<file path="config.mk">
export PLATFORM = asap7
export DESIGN_NAME = rtl_bigreg_publisher_flat
export DESIGN_NICKNAME = d
export VERILOG_FILES = /design/src/rtl/rtl_bigreg_publisher_pkg.sv /design/src/rtl/rtl_bigreg_publisher_if.sv /design/src/rtl/rtl_bigreg_publisher.sv /design/src/flat_wrapper.sv
export SDC_FILE = /design/constraint.sdc
export NUM_CORES = 1
export LEC_CHECK = 0
export BUFFER_PORTS_ARGS = -buffer_cell BUFx3_ASAP7_75t_R
export CAP_MARGIN = 0
export CORE_MARGIN = 2
export CORE_UTILIZATION = 50
export CORNER = WC
export DETAILED_ROUTE_END_ITERATION = 12
export HOLD_SLACK_MARGIN = 6.0
export PLACE_DENSITY_LB_ADDON = 0.08
export SYNTH_ARGS = -nofsm -noshare
export SYNTH_HDL_FRONTEND = slang
export SYNTH_SLANG_ARGS = --single-unit
</file>
<file path="constraint.sdc">
# times in ps, capacitances in fF
create_clock -name clk -period 830 [get_ports clk]
set_clock_uncertainty 15 [all_clocks]
set_input_delay 83 -clock clk [delete_from_list [all_inputs] [get_ports clk]]
set_output_delay 83 -clock clk [all_outputs]
set_load 1 [all_outputs]
</file>
<file path="src/rtl/rtl_bigreg_publisher_pkg.sv">
// ----------------------------------------------------------------------------
// rtl_bigreg_publisher_pkg
//   Shared definitions for the RTL_BIGREG publisher: the mem_map layout used
//   by the default parameterisation (buffer timestamp block) and the
//   publisher FSM state type.
// ----------------------------------------------------------------------------
package rtl_bigreg_publisher_pkg;

    localparam int BUFF_TIMESTAMP_WIDTH = 32;
    localparam int WD_DATA_WIDTH        = 16;
    localparam int MEM_MAP_SIZE         = 256;
    localparam int BUFF_SAMPLES         = BUFF_TIMESTAMP_WIDTH / WD_DATA_WIDTH;
    localparam int BUFF_TIME_BASE_ID    = 27;
    localparam int BUFF_TIME_VALID_ID   = BUFF_TIME_BASE_ID + BUFF_SAMPLES;

    typedef enum logic [2:0] {
        BP_IDLE,
        BP_WRITE,
        BP_SETV,
        BP_WAIT,
        BP_CLRV
    } bigreg_pub_state_t;

endpackage

</file>
<file path="src/rtl/rtl_bigreg_publisher_if.sv">
// ----------------------------------------------------------------------------
// rtl_bigreg_publisher_if
//   Bundles the publisher's value handshake, the mem_map write port and the
//   PS read notification.
//   master : the publisher (drives bigreg_ready, mem_*, pending, overwrite_cnt)
//   slave  : the environment (drives bigreg_in/valid, mem_wready, ps_valid_read)
// ----------------------------------------------------------------------------
interface rtl_bigreg_publisher_if
    import rtl_bigreg_publisher_pkg::*;
#(
    parameter int DATA_WIDTH = BUFF_TIMESTAMP_WIDTH,
    parameter int WORD_WIDTH = WD_DATA_WIDTH,
    parameter int ID_W       = $clog2(MEM_MAP_SIZE)
);
    logic [DATA_WIDTH-1:0] bigreg_in;
    logic                  bigreg_valid;
    logic                  bigreg_ready;
    logic                  mem_wen;
    logic [ID_W-1:0]       mem_id;
    logic [WORD_WIDTH-1:0] mem_wdata;
    logic                  mem_wready;
    logic                  ps_valid_read;
    logic                  pending;
    logic [15:0]           overwrite_cnt;

    modport master (
        input  bigreg_in, bigreg_valid, mem_wready, ps_valid_read,
        output bigreg_ready, mem_wen, mem_id, mem_wdata, pending, overwrite_cnt
    );

    modport slave (
        output bigreg_in, bigreg_valid, mem_wready, ps_valid_read,
        input  bigreg_ready, mem_wen, mem_id, mem_wdata, pending, overwrite_cnt
    );
endinterface

</file>
<file path="src/rtl/rtl_bigreg_publisher.sv">
// ----------------------------------------------------------------------------
// rtl_bigreg_publisher
//   Publishes one wide value into consecutive mem_map entries
//   BASE_ID..BASE_ID+SAMPLES-1 (low word first), then sets VALID_ID to 1.
//   After the PS reports reading VALID_ID, VALID_ID is written back to 0 and
//   the next value is accepted.
//
// Ports
//   clk   in  system clock
//   rst   in  asynchronous reset, active-high
//   bus   rtl_bigreg_publisher_if.master
//         bigreg_in/bigreg_valid/bigreg_ready : value handshake
//         mem_wen/mem_id/mem_wdata/mem_wready : mem_map write port
//         ps_valid_read : PS finished reading VALID_ID (1-cycle pulse)
//         pending       : a published value is still unread
//         overwrite_cnt : unread values that were replaced
//
// Build option
//   BIGREG_OVERWRITE_EN : when defined, a new value may be taken while the
//   previous one is still unread; VALID_ID is cleared, the words rewritten
//   and VALID_ID set again. When undefined, overwrite_cnt stays 0 and new
//   values are back-pressured until the PS read has been acknowledged.
// ----------------------------------------------------------------------------
module rtl_bigreg_publisher
    import rtl_bigreg_publisher_pkg::*;
#(
    parameter int DATA_WIDTH = BUFF_TIMESTAMP_WIDTH,
    parameter int WORD_WIDTH = WD_DATA_WIDTH,
    parameter int MEM_SIZE   = MEM_MAP_SIZE,
    parameter int BASE_ID    = BUFF_TIME_BASE_ID
) (
    input  logic                          clk,
    input  logic                          rst,
    rtl_bigreg_publisher_if.master        bus
);

    localparam int SAMPLES = DATA_WIDTH / WORD_WIDTH;
    localparam int ID_W    = $clog2(MEM_SIZE);
    localparam int K_W     = (SAMPLES > 1) ? $clog2(SAMPLES) : 1;

    localparam logic [ID_W-1:0] BASE_IDV  = ID_W'(BASE_ID);
    localparam logic [ID_W-1:0] VALID_IDV = ID_W'(BASE_ID + SAMPLES);
    localparam logic [K_W-1:0]  LAST_K    = K_W'(SAMPLES - 1);

`ifdef BIGREG_OVERWRITE_EN
    localparam bit OVERWRITE_EN = 1'b1;
`else
    localparam bit OVERWRITE_EN = 1'b0;
`endif

    generate
        if (DATA_WIDTH % WORD_WIDTH != 0) begin : g_bad_split
            $error("DATA_WIDTH must be a multiple of WORD_WIDTH");
        end
        if (BASE_ID + SAMPLES >= MEM_SIZE) begin : g_bad_range
            $error("BASE_ID+SAMPLES must lie inside the mem_map");
        end
    endgenerate

    function automatic logic [WORD_WIDTH-1:0] word_sel(input logic [DATA_WIDTH-1:0] v,
                                                       input logic [K_W-1:0]        idx);
        return WORD_WIDTH'(v >> (int'(idx) * WORD_WIDTH));
    endfunction

    function automatic logic [15:0] sat_inc16(input logic [15:0] v);
        return (v == 16'hFFFF) ? v : v + 16'd1;
    endfunction

    bigreg_pub_state_t     state;
    logic [DATA_WIDTH-1:0] shadow;
    logic [K_W-1:0]        k;
    logic [K_W-1:0]        k_inc;
    logic                  ret_write;   // CLRV continues into WRITE (overwrite path)
    logic                  ready_q;
    logic                  wen_q;
    logic [ID_W-1:0]       id_q;
    logic [WORD_WIDTH-1:0] wdata_q;
    logic                  pending_q;
    logic [15:0]           ocnt_q;
    logic                  beat;

    assign k_inc = k + K_W'(1);
    assign beat  = wen_q && bus.mem_wready;

    always_ff @(posedge clk or posedge rst) begin
        if (rst) begin
            state     <= BP_IDLE;
            shadow    <= '0;
            k         <= '0;
            ret_write <= 1'b0;
            ready_q   <= 1'b1;
            wen_q     <= 1'b0;
            id_q      <= '0;
            wdata_q   <= '0;
            pending_q <= 1'b0;
            ocnt_q    <= '0;
        end else begin
            case (state)
                BP_IDLE: begin
                    if (bus.bigreg_valid) begin
                        shadow  <= bus.bigreg_in;
                        k       <= '0;
                        ready_q <= 1'b0;
                        wen_q   <= 1'b1;
                        id_q    <= BASE_IDV;
                        wdata_q <= word_sel(bus.bigreg_in, '0);
                        state   <= BP_WRITE;
                    end
                end
                BP_WRITE: begin
                    if (beat) begin
                        if (k == LAST_K) begin
                            id_q    <= VALID_IDV;
                            wdata_q <= WORD_WIDTH'(1);
                            state   <= BP_SETV;
                        end else begin
                            k       <= k_inc;
                            id_q    <= BASE_IDV + ID_W'(k_inc);
                            wdata_q <= word_sel(shadow, k_inc);
                        end
                    end
                end
                BP_SETV: begin
                    // A PS read in this cycle is ignored: valid=1 is not visible yet.
                    if (beat) begin
                        wen_q     <= 1'b0;
                        pending_q <= 1'b1;
                        ready_q   <= OVERWRITE_EN;
                        state     <= BP_WAIT;
                    end
                end
                BP_WAIT: begin
                    // A new value takes priority over a simultaneous PS read.
                    if (OVERWRITE_EN && bus.bigreg_valid) begin
                        shadow    <= bus.bigreg_in;
                        k         <= '0;
                        ocnt_q    <= sat_inc16(ocnt_q);
                        ret_write <= 1'b1;
                        ready_q   <= 1'b0;
                        wen_q     <= 1'b1;
                        id_q      <= VALID_IDV;
                        wdata_q   <= '0;
                        state     <= BP_CLRV;
                    end else if (bus.ps_valid_read) begin
                        ret_write <= 1'b0;
                        ready_q   <= 1'b0;
                        wen_q     <= 1'b1;
                        id_q      <= VALID_IDV;
                        wdata_q   <= '0;
                        state     <= BP_CLRV;
                    end
                end
                BP_CLRV: begin
                    if (beat) begin
                        if (ret_write) begin
                            id_q    <= BASE_IDV;
                            wdata_q <= word_sel(shadow, '0);
                            state   <= BP_WRITE;
                        end else begin
                            wen_q     <= 1'b0;
                            pending_q <= 1'b0;
                            ready_q   <= 1'b1;
                            state     <= BP_IDLE;
                        end
                    end
                end
                default: begin
                    wen_q   <= 1'b0;
                    ready_q <= 1'b1;
                    state   <= BP_IDLE;
                end
            endcase
        end
    end

    assign bus.bigreg_ready  = ready_q;
    assign bus.mem_wen       = wen_q;
    assign bus.mem_id        = id_q;
    assign bus.mem_wdata     = wdata_q;
    assign bus.pending       = pending_q;
    assign bus.overwrite_cnt = ocnt_q;

endmodule

</file>
<file path="src/flat_wrapper.sv">
// flat-port wrapper written by rule: the top's interface ports become plain ports
module rtl_bigreg_publisher_flat import rtl_bigreg_publisher_pkg::*;
#(
    parameter int DATA_WIDTH = BUFF_TIMESTAMP_WIDTH,
    parameter int WORD_WIDTH = WD_DATA_WIDTH,
    parameter int MEM_SIZE   = MEM_MAP_SIZE,
    parameter int BASE_ID    = BUFF_TIME_BASE_ID
)
  (clk, rst, bus_bigreg_in, bus_bigreg_valid, bus_mem_wready, bus_ps_valid_read, bus_bigreg_ready, bus_mem_wen, bus_mem_id, bus_mem_wdata, bus_pending, bus_overwrite_cnt);
  rtl_bigreg_publisher_if #(.DATA_WIDTH(DATA_WIDTH), .WORD_WIDTH(WORD_WIDTH)) bus_i ();
  input  logic clk;
  input  logic rst;
  input wire logic [$bits(bus_i.bigreg_in)-1:0] bus_bigreg_in;
  input wire logic [$bits(bus_i.bigreg_valid)-1:0] bus_bigreg_valid;
  input wire logic [$bits(bus_i.mem_wready)-1:0] bus_mem_wready;
  input wire logic [$bits(bus_i.ps_valid_read)-1:0] bus_ps_valid_read;
  output wire logic [$bits(bus_i.bigreg_ready)-1:0] bus_bigreg_ready;
  output wire logic [$bits(bus_i.mem_wen)-1:0] bus_mem_wen;
  output wire logic [$bits(bus_i.mem_id)-1:0] bus_mem_id;
  output wire logic [$bits(bus_i.mem_wdata)-1:0] bus_mem_wdata;
  output wire logic [$bits(bus_i.pending)-1:0] bus_pending;
  output wire logic [$bits(bus_i.overwrite_cnt)-1:0] bus_overwrite_cnt;
  assign bus_i.bigreg_in = bus_bigreg_in;
  assign bus_i.bigreg_valid = bus_bigreg_valid;
  assign bus_i.mem_wready = bus_mem_wready;
  assign bus_i.ps_valid_read = bus_ps_valid_read;
  assign bus_bigreg_ready = bus_i.bigreg_ready;
  assign bus_mem_wen = bus_i.mem_wen;
  assign bus_mem_id = bus_i.mem_id;
  assign bus_mem_wdata = bus_i.mem_wdata;
  assign bus_pending = bus_i.pending;
  assign bus_overwrite_cnt = bus_i.overwrite_cnt;
  rtl_bigreg_publisher #(.DATA_WIDTH(DATA_WIDTH), .WORD_WIDTH(WORD_WIDTH), .MEM_SIZE(MEM_SIZE), .BASE_ID(BASE_ID)) u_core (.clk(clk), .rst(rst), .bus(bus_i));
endmodule
</file>
=== Yosys cells after proc, flatten, opt, wreduce, memory -nomap -nowiden ===
Cells that the tools add are included.

* Output and inout port bits: 43
* Word-level logic and storage cells: 64
* Register bits after elaboration: 63

* Muxes and demuxes: 29
* Bitwise operators: 2
* Reduce and logical (&&, ||, !) cells: 12
* Add/sub/neg operators: 2
* Shift operators: 1
* Eq/ne operators: 10

{| class="wikitable"
|+ Operator list
! kind !! number
|-
| $mux W16 || 4
|-
| $pmux W16 S3 || 1
|-
| $mux W8 || 4
|-
| $shr A32 B5 Y16 || 1
|-
| $pmux W8 S3 || 1
|-
| $mux W3 || 6
|-
| $pmux W3 S5 || 1
|-
| $reduce_and A6 Y1 || 2
|-
| $mux W1 || 8
|-
| $ne A2 B1 Y1 const B || 4
|-
| $add A5 B1 Y6 const A || 1
|-
| $eq A3 B2 Y1 const B || 2
|-
| $reduce_and A3 Y1 || 2
|-
| $pmux W1 S5 || 1
|-
| $reduce_and A5 Y1 || 1
|-
| $ne A2 B2 Y1 const B || 2
|-
| $pmux W1 S2 || 2
|-
| $pmux W1 S4 || 1
|-
| $reduce_bool A2 Y1 || 2
|-
| $reduce_bool A4 Y1 || 1
|-
| $eq A3 B1 Y1 const B || 1
|-
| $eq A3 B3 Y1 const B || 1
|-
| $logic_not A3 Y1 || 1
|-
| $not A1 Y1 || 2
|-
| other kinds (4) || 4
|}

=== Logic depth before layout (Yosys ltp) ===
Gate-level depths: netlist of run 1.

* Depth after elaboration: 5
* Depth in mapped cells: 8
* Depth with buffers taken out: 5

=== Least setup slack after synthesis of run 1 ===
No wires, ideal clock.

* Kind: reg-to-reg
* Start point: register u_core.state[0]
* End point: register u_core.wdata_q[15], in the netlist u_core.bus.mem_wdata[15]
* Clock period less this slack: 390.6 ps
* Buffers on the path: 2
* Slack: 439.4 ps
* Data arrival time: 341.6 ps
* Data required time: 780.9 ps
* Cell stages (with the launch flop): 8
* Cell sequence: DFFASRHQNx1 -> INVx2 -> AND2x2 -> AO221x1 -> BUFx6f -> BUFx12f -> NAND2x1 -> OA21x2

* Longest elaborated chain between the ends: 3
* Elaborated cells on any way between the ends: 12

{| class="wikitable"
|+ RTL lines
! item !! RTL line !! RTL
|-
| start: declaration || rtl_bigreg_publisher.sv:69 || <nowiki>bigreg_pub_state_t state;</nowiki>
|-
| start signal: assignment || rtl_bigreg_publisher.sv:87 || <nowiki>state <= BP_IDLE;</nowiki>
|-
| start signal: assignment || rtl_bigreg_publisher.sv:107 || <nowiki>state <= BP_WRITE;</nowiki>
|-
| start signal: assignment || rtl_bigreg_publisher.sv:115 || <nowiki>state <= BP_SETV;</nowiki>
|-
| $eq A3 B3 Y1 (tied with other cells) || rtl_bigreg_publisher.sv:98 || <nowiki>case (state)</nowiki>
|-
| $ne A2 B1 Y1 (no source line) (tied with other cells) || -- ||
|-
| $reduce_and A6 Y1 (no source line) || -- ||
|-
| end signal: assignment || rtl_bigreg_publisher.sv:106 || <nowiki>wdata_q <= word_sel(bus.bigreg_in, '0);</nowiki>
|-
| end signal: assignment || rtl_bigreg_publisher.sv:119 || <nowiki>wdata_q <= word_sel(shadow, k_inc);</nowiki>
|-
| end signal: assignment || rtl_bigreg_publisher.sv:157 || <nowiki>wdata_q <= word_sel(shadow, '0);</nowiki>
|-
| end: declaration || rtl_bigreg_publisher.sv:77 || <nowiki>logic [WORD_WIDTH-1:0] wdata_q;</nowiki>
|}

Several ways; a longest one is shown, not always the timed one.
A chain may end at the register's enable or synchronous reset.

=== Worst setup path after layout of run 1 ===
* Start point: register u_core.state[1]
* End point: register u_core.wdata_q[3], in the netlist u_core.bus.mem_wdata[3]

Same word-level chain as after synthesis.

==> metrics.yaml, run 1 <==
drt_wl_total_um: 764
end_kind: "flip-flop"
primary_flip_flop_cell_chosen_by_synthesis_mapping: "DFFASRHQNx1"
wl_per_cell_um: 1.78
clock-root-buffer: "BUFx2"
netlist.area_leader.share: 0.451
placedInstanceArea_um2: 42.8
overall_global_routing_resource_usage: 0.0611
syn_avg_cell_area_um2: 0.135
clock_sinks: 43
final_antenna_net_count: 0
critical_path_arrival_ps: 602
timing.max_cap.violations: 0
synth-adder-area-share: 0
cts_tree: "done"
worstMarginPinSlew_ps: 246
async_flop_share: 1.00
buffer_ports.inserted: 60
detailed_place_hpwl_um: 599
netlist_instances: 268
insertedDiodeCount: 0
power.share.clock: 0.342
status: "finished, final reports clean"
crit_fanout: 37
total_number_of_nets_in_the_final_design: 406
timing_worst_setup_path_type: "reg2reg"
nature_of_the_critical_path_startpoint: "flip-flop"
setup_viol: 0
ios: 80
unrepaired_setup_endpoints_after_global_routing: "false"
htree_levels: 2
yosys_register_bits: 43
vias_per_cell: 5.80
pwr-share-seq: 0.550
layout.cells.non_filler: 430
syn-cell-area_um2: 36.2
final.period_utilization: 0.674
hold_viol_final: 0
timing_max_transition_violations_final: 0
min_tclk_post_route_ps: 559
detailedRoute.firstIterationViolations: 47
pin_count_of_the_biggest_net_entering_global_routing: 38
cts_buffers: 5
effective_utilization_at_floorplan: 0.530
die_area_um2: 156
power.density_nw_per_um2: 1490
peakVddDrop_mv: 0.425
netlist-cell-type-count: 27
first_global_vias: 2318
die_width_um: 12.5
max_slew_margin: 0.231
total_leakage_power_nw: 532
drt-pass1-iter-count: 4
flow.area_growth_from_synthesis_pct: 21.6
cell_internal_pwr_w: 0.0000455
switching_power_w: 0.0000195
core_um2: 68.2
post_detailed_route_drc_marker_count: 0
synth_compound_gate_area_share: 0.210
number_of_rows_created_at_floorplan: 30
clock_latency_ps: 82
die_h_um: 12.5
synth_simple_gate_area_frac: 0.194
global_route_total_overflow: 0
holdCritPathClass: "in2async"
max_freq_mhz: 1790
drive_above_1_share: 0.346
clock_tree.buffer_depth: 2
cts.clk_slew.worst_paths_ps: 61
setup-tns-final_ps: 0
dr_total_vias: 2492
yosysWarningCount: 1
r2r_cells: 4
synth_comb_area_leader: "compound AO/OA/AOI/OAI gates"
cts.repair_timing.setup_buffer_count: 0
synth-seq-area-share: 0.451
routabilityCongestion: 0.531
cp.required_ps: 873
synth_largest_area_cell: "DFFASRHQNx1"
final_design_area_no_fill_um2: 44.0
yosys-top-cells-area: "DFFASRHQNx1, OA21x2, NAND2x1"
switching_share: 0.297
p_comb_frac: 0.108
dpl.cell_count: 414
synth-xor-area-share: 0.00444
global_route_wire_length_before_repair_um: 1210
layout by cell type, fill, tap and decap left out, drive strengths merged:
cell type and instances:
AND2 3, AND3 17, AND4 2, AND5 1, AO21 7, AO22 15, AO221 2, AO31 1
AOI21 3, BUF 78, DFFASRHQN 43, INV 40, NAND2 34, NOR2 9, NOR3 1, OA21 36
OAI21 4, OR2 2, OR3 9, TIEHI 43, TIELO 19, XOR2 1
power groups by stage:
stage | Combinational [W] | Clock [W] | Sequential, W
after floorplan | 0.00000407 | 0 | 0.0000374
final | 0.00000705 | 0.0000224 | 0.0000360
after detailed placement | 0.00000644 | 0 | 0.0000373
after CTS | 0.00000695 | 0.0000228 | 0.0000360
after global routing | 0.00000760 | 0.0000246 | 0.0000360
after global placement | 0.00000641 | 0 | 0.0000373
state kept, by name (all words and copies together), names as in the netlist:
name,cells
u_core.bus.mem_wdata,16
u_core.shadow,16
u_core.bus.mem_id,4
u_core.state,3
u_core.bus.bigreg_ready,1
u_core.bus.mem_wen,1
u_core.bus.pending,1
u_core.k,1
metal layers:
metal | GRT usage | up-vias | routed length [µm]
M1 | - | 987 | -
M2 | 0.134 | 1309 | 291
M3 | 0.114 | 155 | 332
M4 | 0.0299 | 41 | 93
M5 | 0.0211 | 0 | 47
M6 | 0 | 0 | 0
M7 | 0 | - | 0
kinds of logic (layout without fill, tap and decap cells):
| group | Yosys count | after routing |
|---|---|---|
| other | 2 | 62 |
| xor gates and xnor gates | 1 | 1 |
| DFF | 43 | 43 |
| AOI/OAI and AO/OA | 68 | 68 |
| and+or+nand+nor | 78 | 78 |
| buffers and inverters | 76 | 118 |
synthesized netlist by cell type, types with 2 or more instances:
| master | number |
|---|---|
| AO22x1 | 15 |
| AND4x1 | 2 |
| OR2x2 | 2 |
| DFFASRHQNx1 | 43 |
| AOI21x1 | 3 |
| AO21x1 | 7 |
| OR3x1 | 9 |
| OAI21x1 | 4 |
| NAND2x1 | 33 |
| BUFx2 | 29 |
| INVx1 | 36 |
| NOR2x1 | 9 |
| INVx2 | 2 |
| AND2x2 | 3 |
| BUFx6f | 4 |
| AO221x1 | 2 |
| OA21x2 | 36 |
| AND3x1 | 17 |
| BUFx3 | 4 |
path summary, 6_finish.rpt:
path,slack [ps],start,end
worst max-delay path,271,u_core.state[1],u_core.bus.mem_wdata[3]
worst min-delay path,11,rst,u_core.bus.mem_id[1]
worst max register to register,271,u_core.state[1],u_core.bus.mem_wdata[3]
worst min register to register,67,u_core.bus.mem_id[3],u_core.bus.mem_id[3]
max in group asynchronous,629,rst,u_core.state[1]
min in group clk,31,bus_ps_valid_read,u_core.state[2]
worst max-delay path, cell delays in order (launching register included):
cell,delay [ps]
DFFASRHQNx1,149
BUFx2,94
AND2x2,52
AO221x2,136
OA21x2,74
what timing repair did:
item                                   CTS  global route
hold buffers                             8             0
resized for setup                        0             0
endpoints found under the hold margin    8             0
final cells by class:
type                       instances  area (µm²)
fill                             408        24.3
sequential                        43        16.3
multi-input combinational        147        14.8
timing repair buffer              72        6.12
tie                               62        2.71
tap                               60        1.75
inverter                          38        1.71
clock buffer                       6       0.437
clock inverter                     2       0.146
per-stage QoR:
stage               setup WS, ps  utilization  hold slack [ps]  total power (W)
finish                       271        0.644             11.1        0.0000655
global route                 251        0.644             10.9        0.0000682
CTS                          274        0.644             13.1        0.0000658
detailed placement           283        0.627             67.5        0.0000437
global placement             286        0.627             68.0        0.0000437
floorplan                    439            -             63.2        0.0000414
Power figures use the tool's default switching activity.
==> run 2: changes to the inputs <==
ABC_AREA = 1   (was unset)
CORE_UTILIZATION = 48   (was 50)
clock period = 510 ps   (was 830 ps; I/O delays follow)
==> metrics.yaml, run 2 <==
status: "finished, final reports clean"
max_freq_mhz: 2170
clock_sinks: 43
cts_buffers: 5
clock-root-buffer: "BUFx2"
postCtsResizedCells: 0
primary_flip_flop_cell_chosen_by_synthesis_mapping: "DFFASRHQNx1"
global_route_total_overflow: 0
cts_tree: "done"
synth_compound_gate_area_share: 0.258
total_number_of_nets_in_the_final_design: 452
dpl.cell_count: 417
die_area_um2: 163
global_route_wire_length_before_repair_um: 1360
routabilityCongestion: 0.543
timing_worst_setup_path_type: "reg2reg"
effective_utilization_at_floorplan: 0.506
insertedDiodeCount: 0
nature_of_the_critical_path_startpoint: "flip-flop"
drive_above_1_share: 0.351
drt-pass1-iter-count: 2
syn-cell-area_um2: 36.8
synth_largest_area_cell: "DFFASRHQNx1"
unrepaired_setup_endpoints_after_global_routing: "false"
post-route-util: 0.666
syn_avg_cell_area_um2: 0.139
worstMarginPinSlew_ps: 156
synth.top_cells.by_count: "INVx1, DFFASRHQNx1, OAI21x1, BUFx2, AO21x1"
die_width_um: 12.8
clock_latency_ps: 80
placedInstanceArea_um2: 43.9
layout.cells.most_common: "BUFx3"
power.density_nw_per_um2: 9260
buffer_ports.inserted: 60
netlist_instances: 264
final.period_utilization: 0.904
timing_max_transition_violations_final: 0
max_slew_margin: 0.514
async_flop_share: 1.00
layout.cells.non_filler: 478
yosysWarningCount: 1
holdCritPathClass: "in2reg"
final_antenna_net_count: 0
ios: 80
synth-seq-area-share: 0.443
peakVddDrop_mv: 3.35
drt_wl_total_um: 829
cp.required_ps: 544
number_of_rows_created_at_floorplan: 31
overall_global_routing_resource_usage: 0.0631
clock_tree.buffer_depth: 2
yosys-top-cells-area: "DFFASRHQNx1, OAI21x1, AOI22x1"
netlist-cell-type-count: 28
final_design_area_no_fill_um2: 48.5
flow.area_growth_from_synthesis_pct: 31.7
mostFrequentLayoutCells: "BUFx3, BUFx2, INVx1"
critical_path_arrival_ps: 496
cts.clk_slew.worst_paths_ps: 59
core_um2: 72.8
pin_count_of_the_biggest_net_entering_global_routing: 23
first_global_vias: 2650
synth_comb_area_leader: "compound AO/OA/AOI/OAI gates"
die_h_um: 12.8
fin_total_pwr_w: 0.000449
dr_total_vias: 2762
synth-adder-area-share: 0
post_detailed_route_drc_marker_count: 0
cts.repair_timing.setup_buffer_count: 0
end_kind: "flip-flop"
layout.area.seq_um2: 16.3
yosysMostFrequentCell: "INVx1"
layout.filler_cells: 431
yosys_register_bits: 43
multiInputGateArea_um2: 14.9
synth-xor-area-share: 0
wl_per_cell_um: 1.73
crit_fanout: 11
total_leakage_power_nw: 451
hold_viol_final: 0
timing.max_cap.violations: 0
setup_viol: 0
vias_per_cell: 5.78
detailedRoute.firstIterationViolations: 67
detailed_place_hpwl_um: 623
htree_levels: 2
synth_simple_gate_area_frac: 0.147
setup-tns-final_ps: 0
min_tclk_post_route_ps: 461
netlist.area_leader.share: 0.443
holdBufCountCts: 53
run 2: cell types whose count changed in the layout (fill, tap and decap cells not counted), sizes merged, moves of 9 or more:
cell / before / now
OR3: 9 / 0
BUF: 78 / 127
NAND2: 34 / 15
OA21: 36 / 4
INV: 40 / 52
OAI21: 4 / 43
AO22: 15 / 0
AO21: 7 / 17
AOI22: 0 / 16
run 2: stage by stage:
| stage | setup slack (ps) | hold slack, ps |
|---|---|---|
| 5_1_grt | 33.4 | 10.9 |
| 3_5_place_dp | 57.7 | 68.9 |
| 6_report | 48.8 | 15.6 |
| 2_1_floorplan | 106 | 43.2 |
| 4_1_cts | 47.8 | 13.7 |
| 3_3_place_gp | 68.2 | 67.8 |
run 2: path summary, 6_finish.rpt:
path	from	to	slack, ps	cells past startpoint
setup / recovery	u_core.state[1]	u_core.bus.mem_wdata[1]	49	7
hold / removal	bus_bigreg_in[18]	u_core.shadow[18]	16	4
setup reg to reg	u_core.state[1]	u_core.bus.mem_wdata[1]	49	7
hold reg to reg	u_core.bus.bigreg_ready	u_core.bus.bigreg_ready	68	1
max in group asynchronous	rst	u_core.bus.mem_wdata[7]	300	5
min in group asynchronous	rst	u_core.shadow[16]	31	4
run 2: routing by layer:
metal	track usage	wire length, µm	vias up
M1	-	-	1065
M2	0.142	318	1495
M3	0.123	384	153
M4	0.0234	80	49
M5	0.0193	45	0
M6	0	0	0
M7	0	0	-
run 2: area by class of cell:
cell class                 count  area share
sequential                    43       0.336
multi-input combinational    132       0.307
timing repair buffer         119       0.198
tie                           62      0.0559
inverter                      52      0.0502
tap                           62      0.0373
clock buffer                   8      0.0147
run 2: cells by family (layout without fill, tap and decap cells):
family / count (synthesis) / after routing
other cells: 2 / 62
compound gates: 82 / 82
buf+inv: 87 / 179
simple gates: 50 / 50
flops: 43 / 43
run 2: critical path, stage by stage, from the launching register on:
cell and delay, ps:
DFFASRHQNx1 154, INVx3 43, NAND2x1 23, OA21x2 36, NAND2x2 45, BUFx3 67
OAI21x1 26, OAI21x1 18
run 2: power breakdown:
part           internal [W]  switching [W]  total (W)
combinational      0.000103       0.000166   0.000269
sequential         0.000121      0.0000173   0.000138
clock             0.0000173      0.0000241  0.0000414
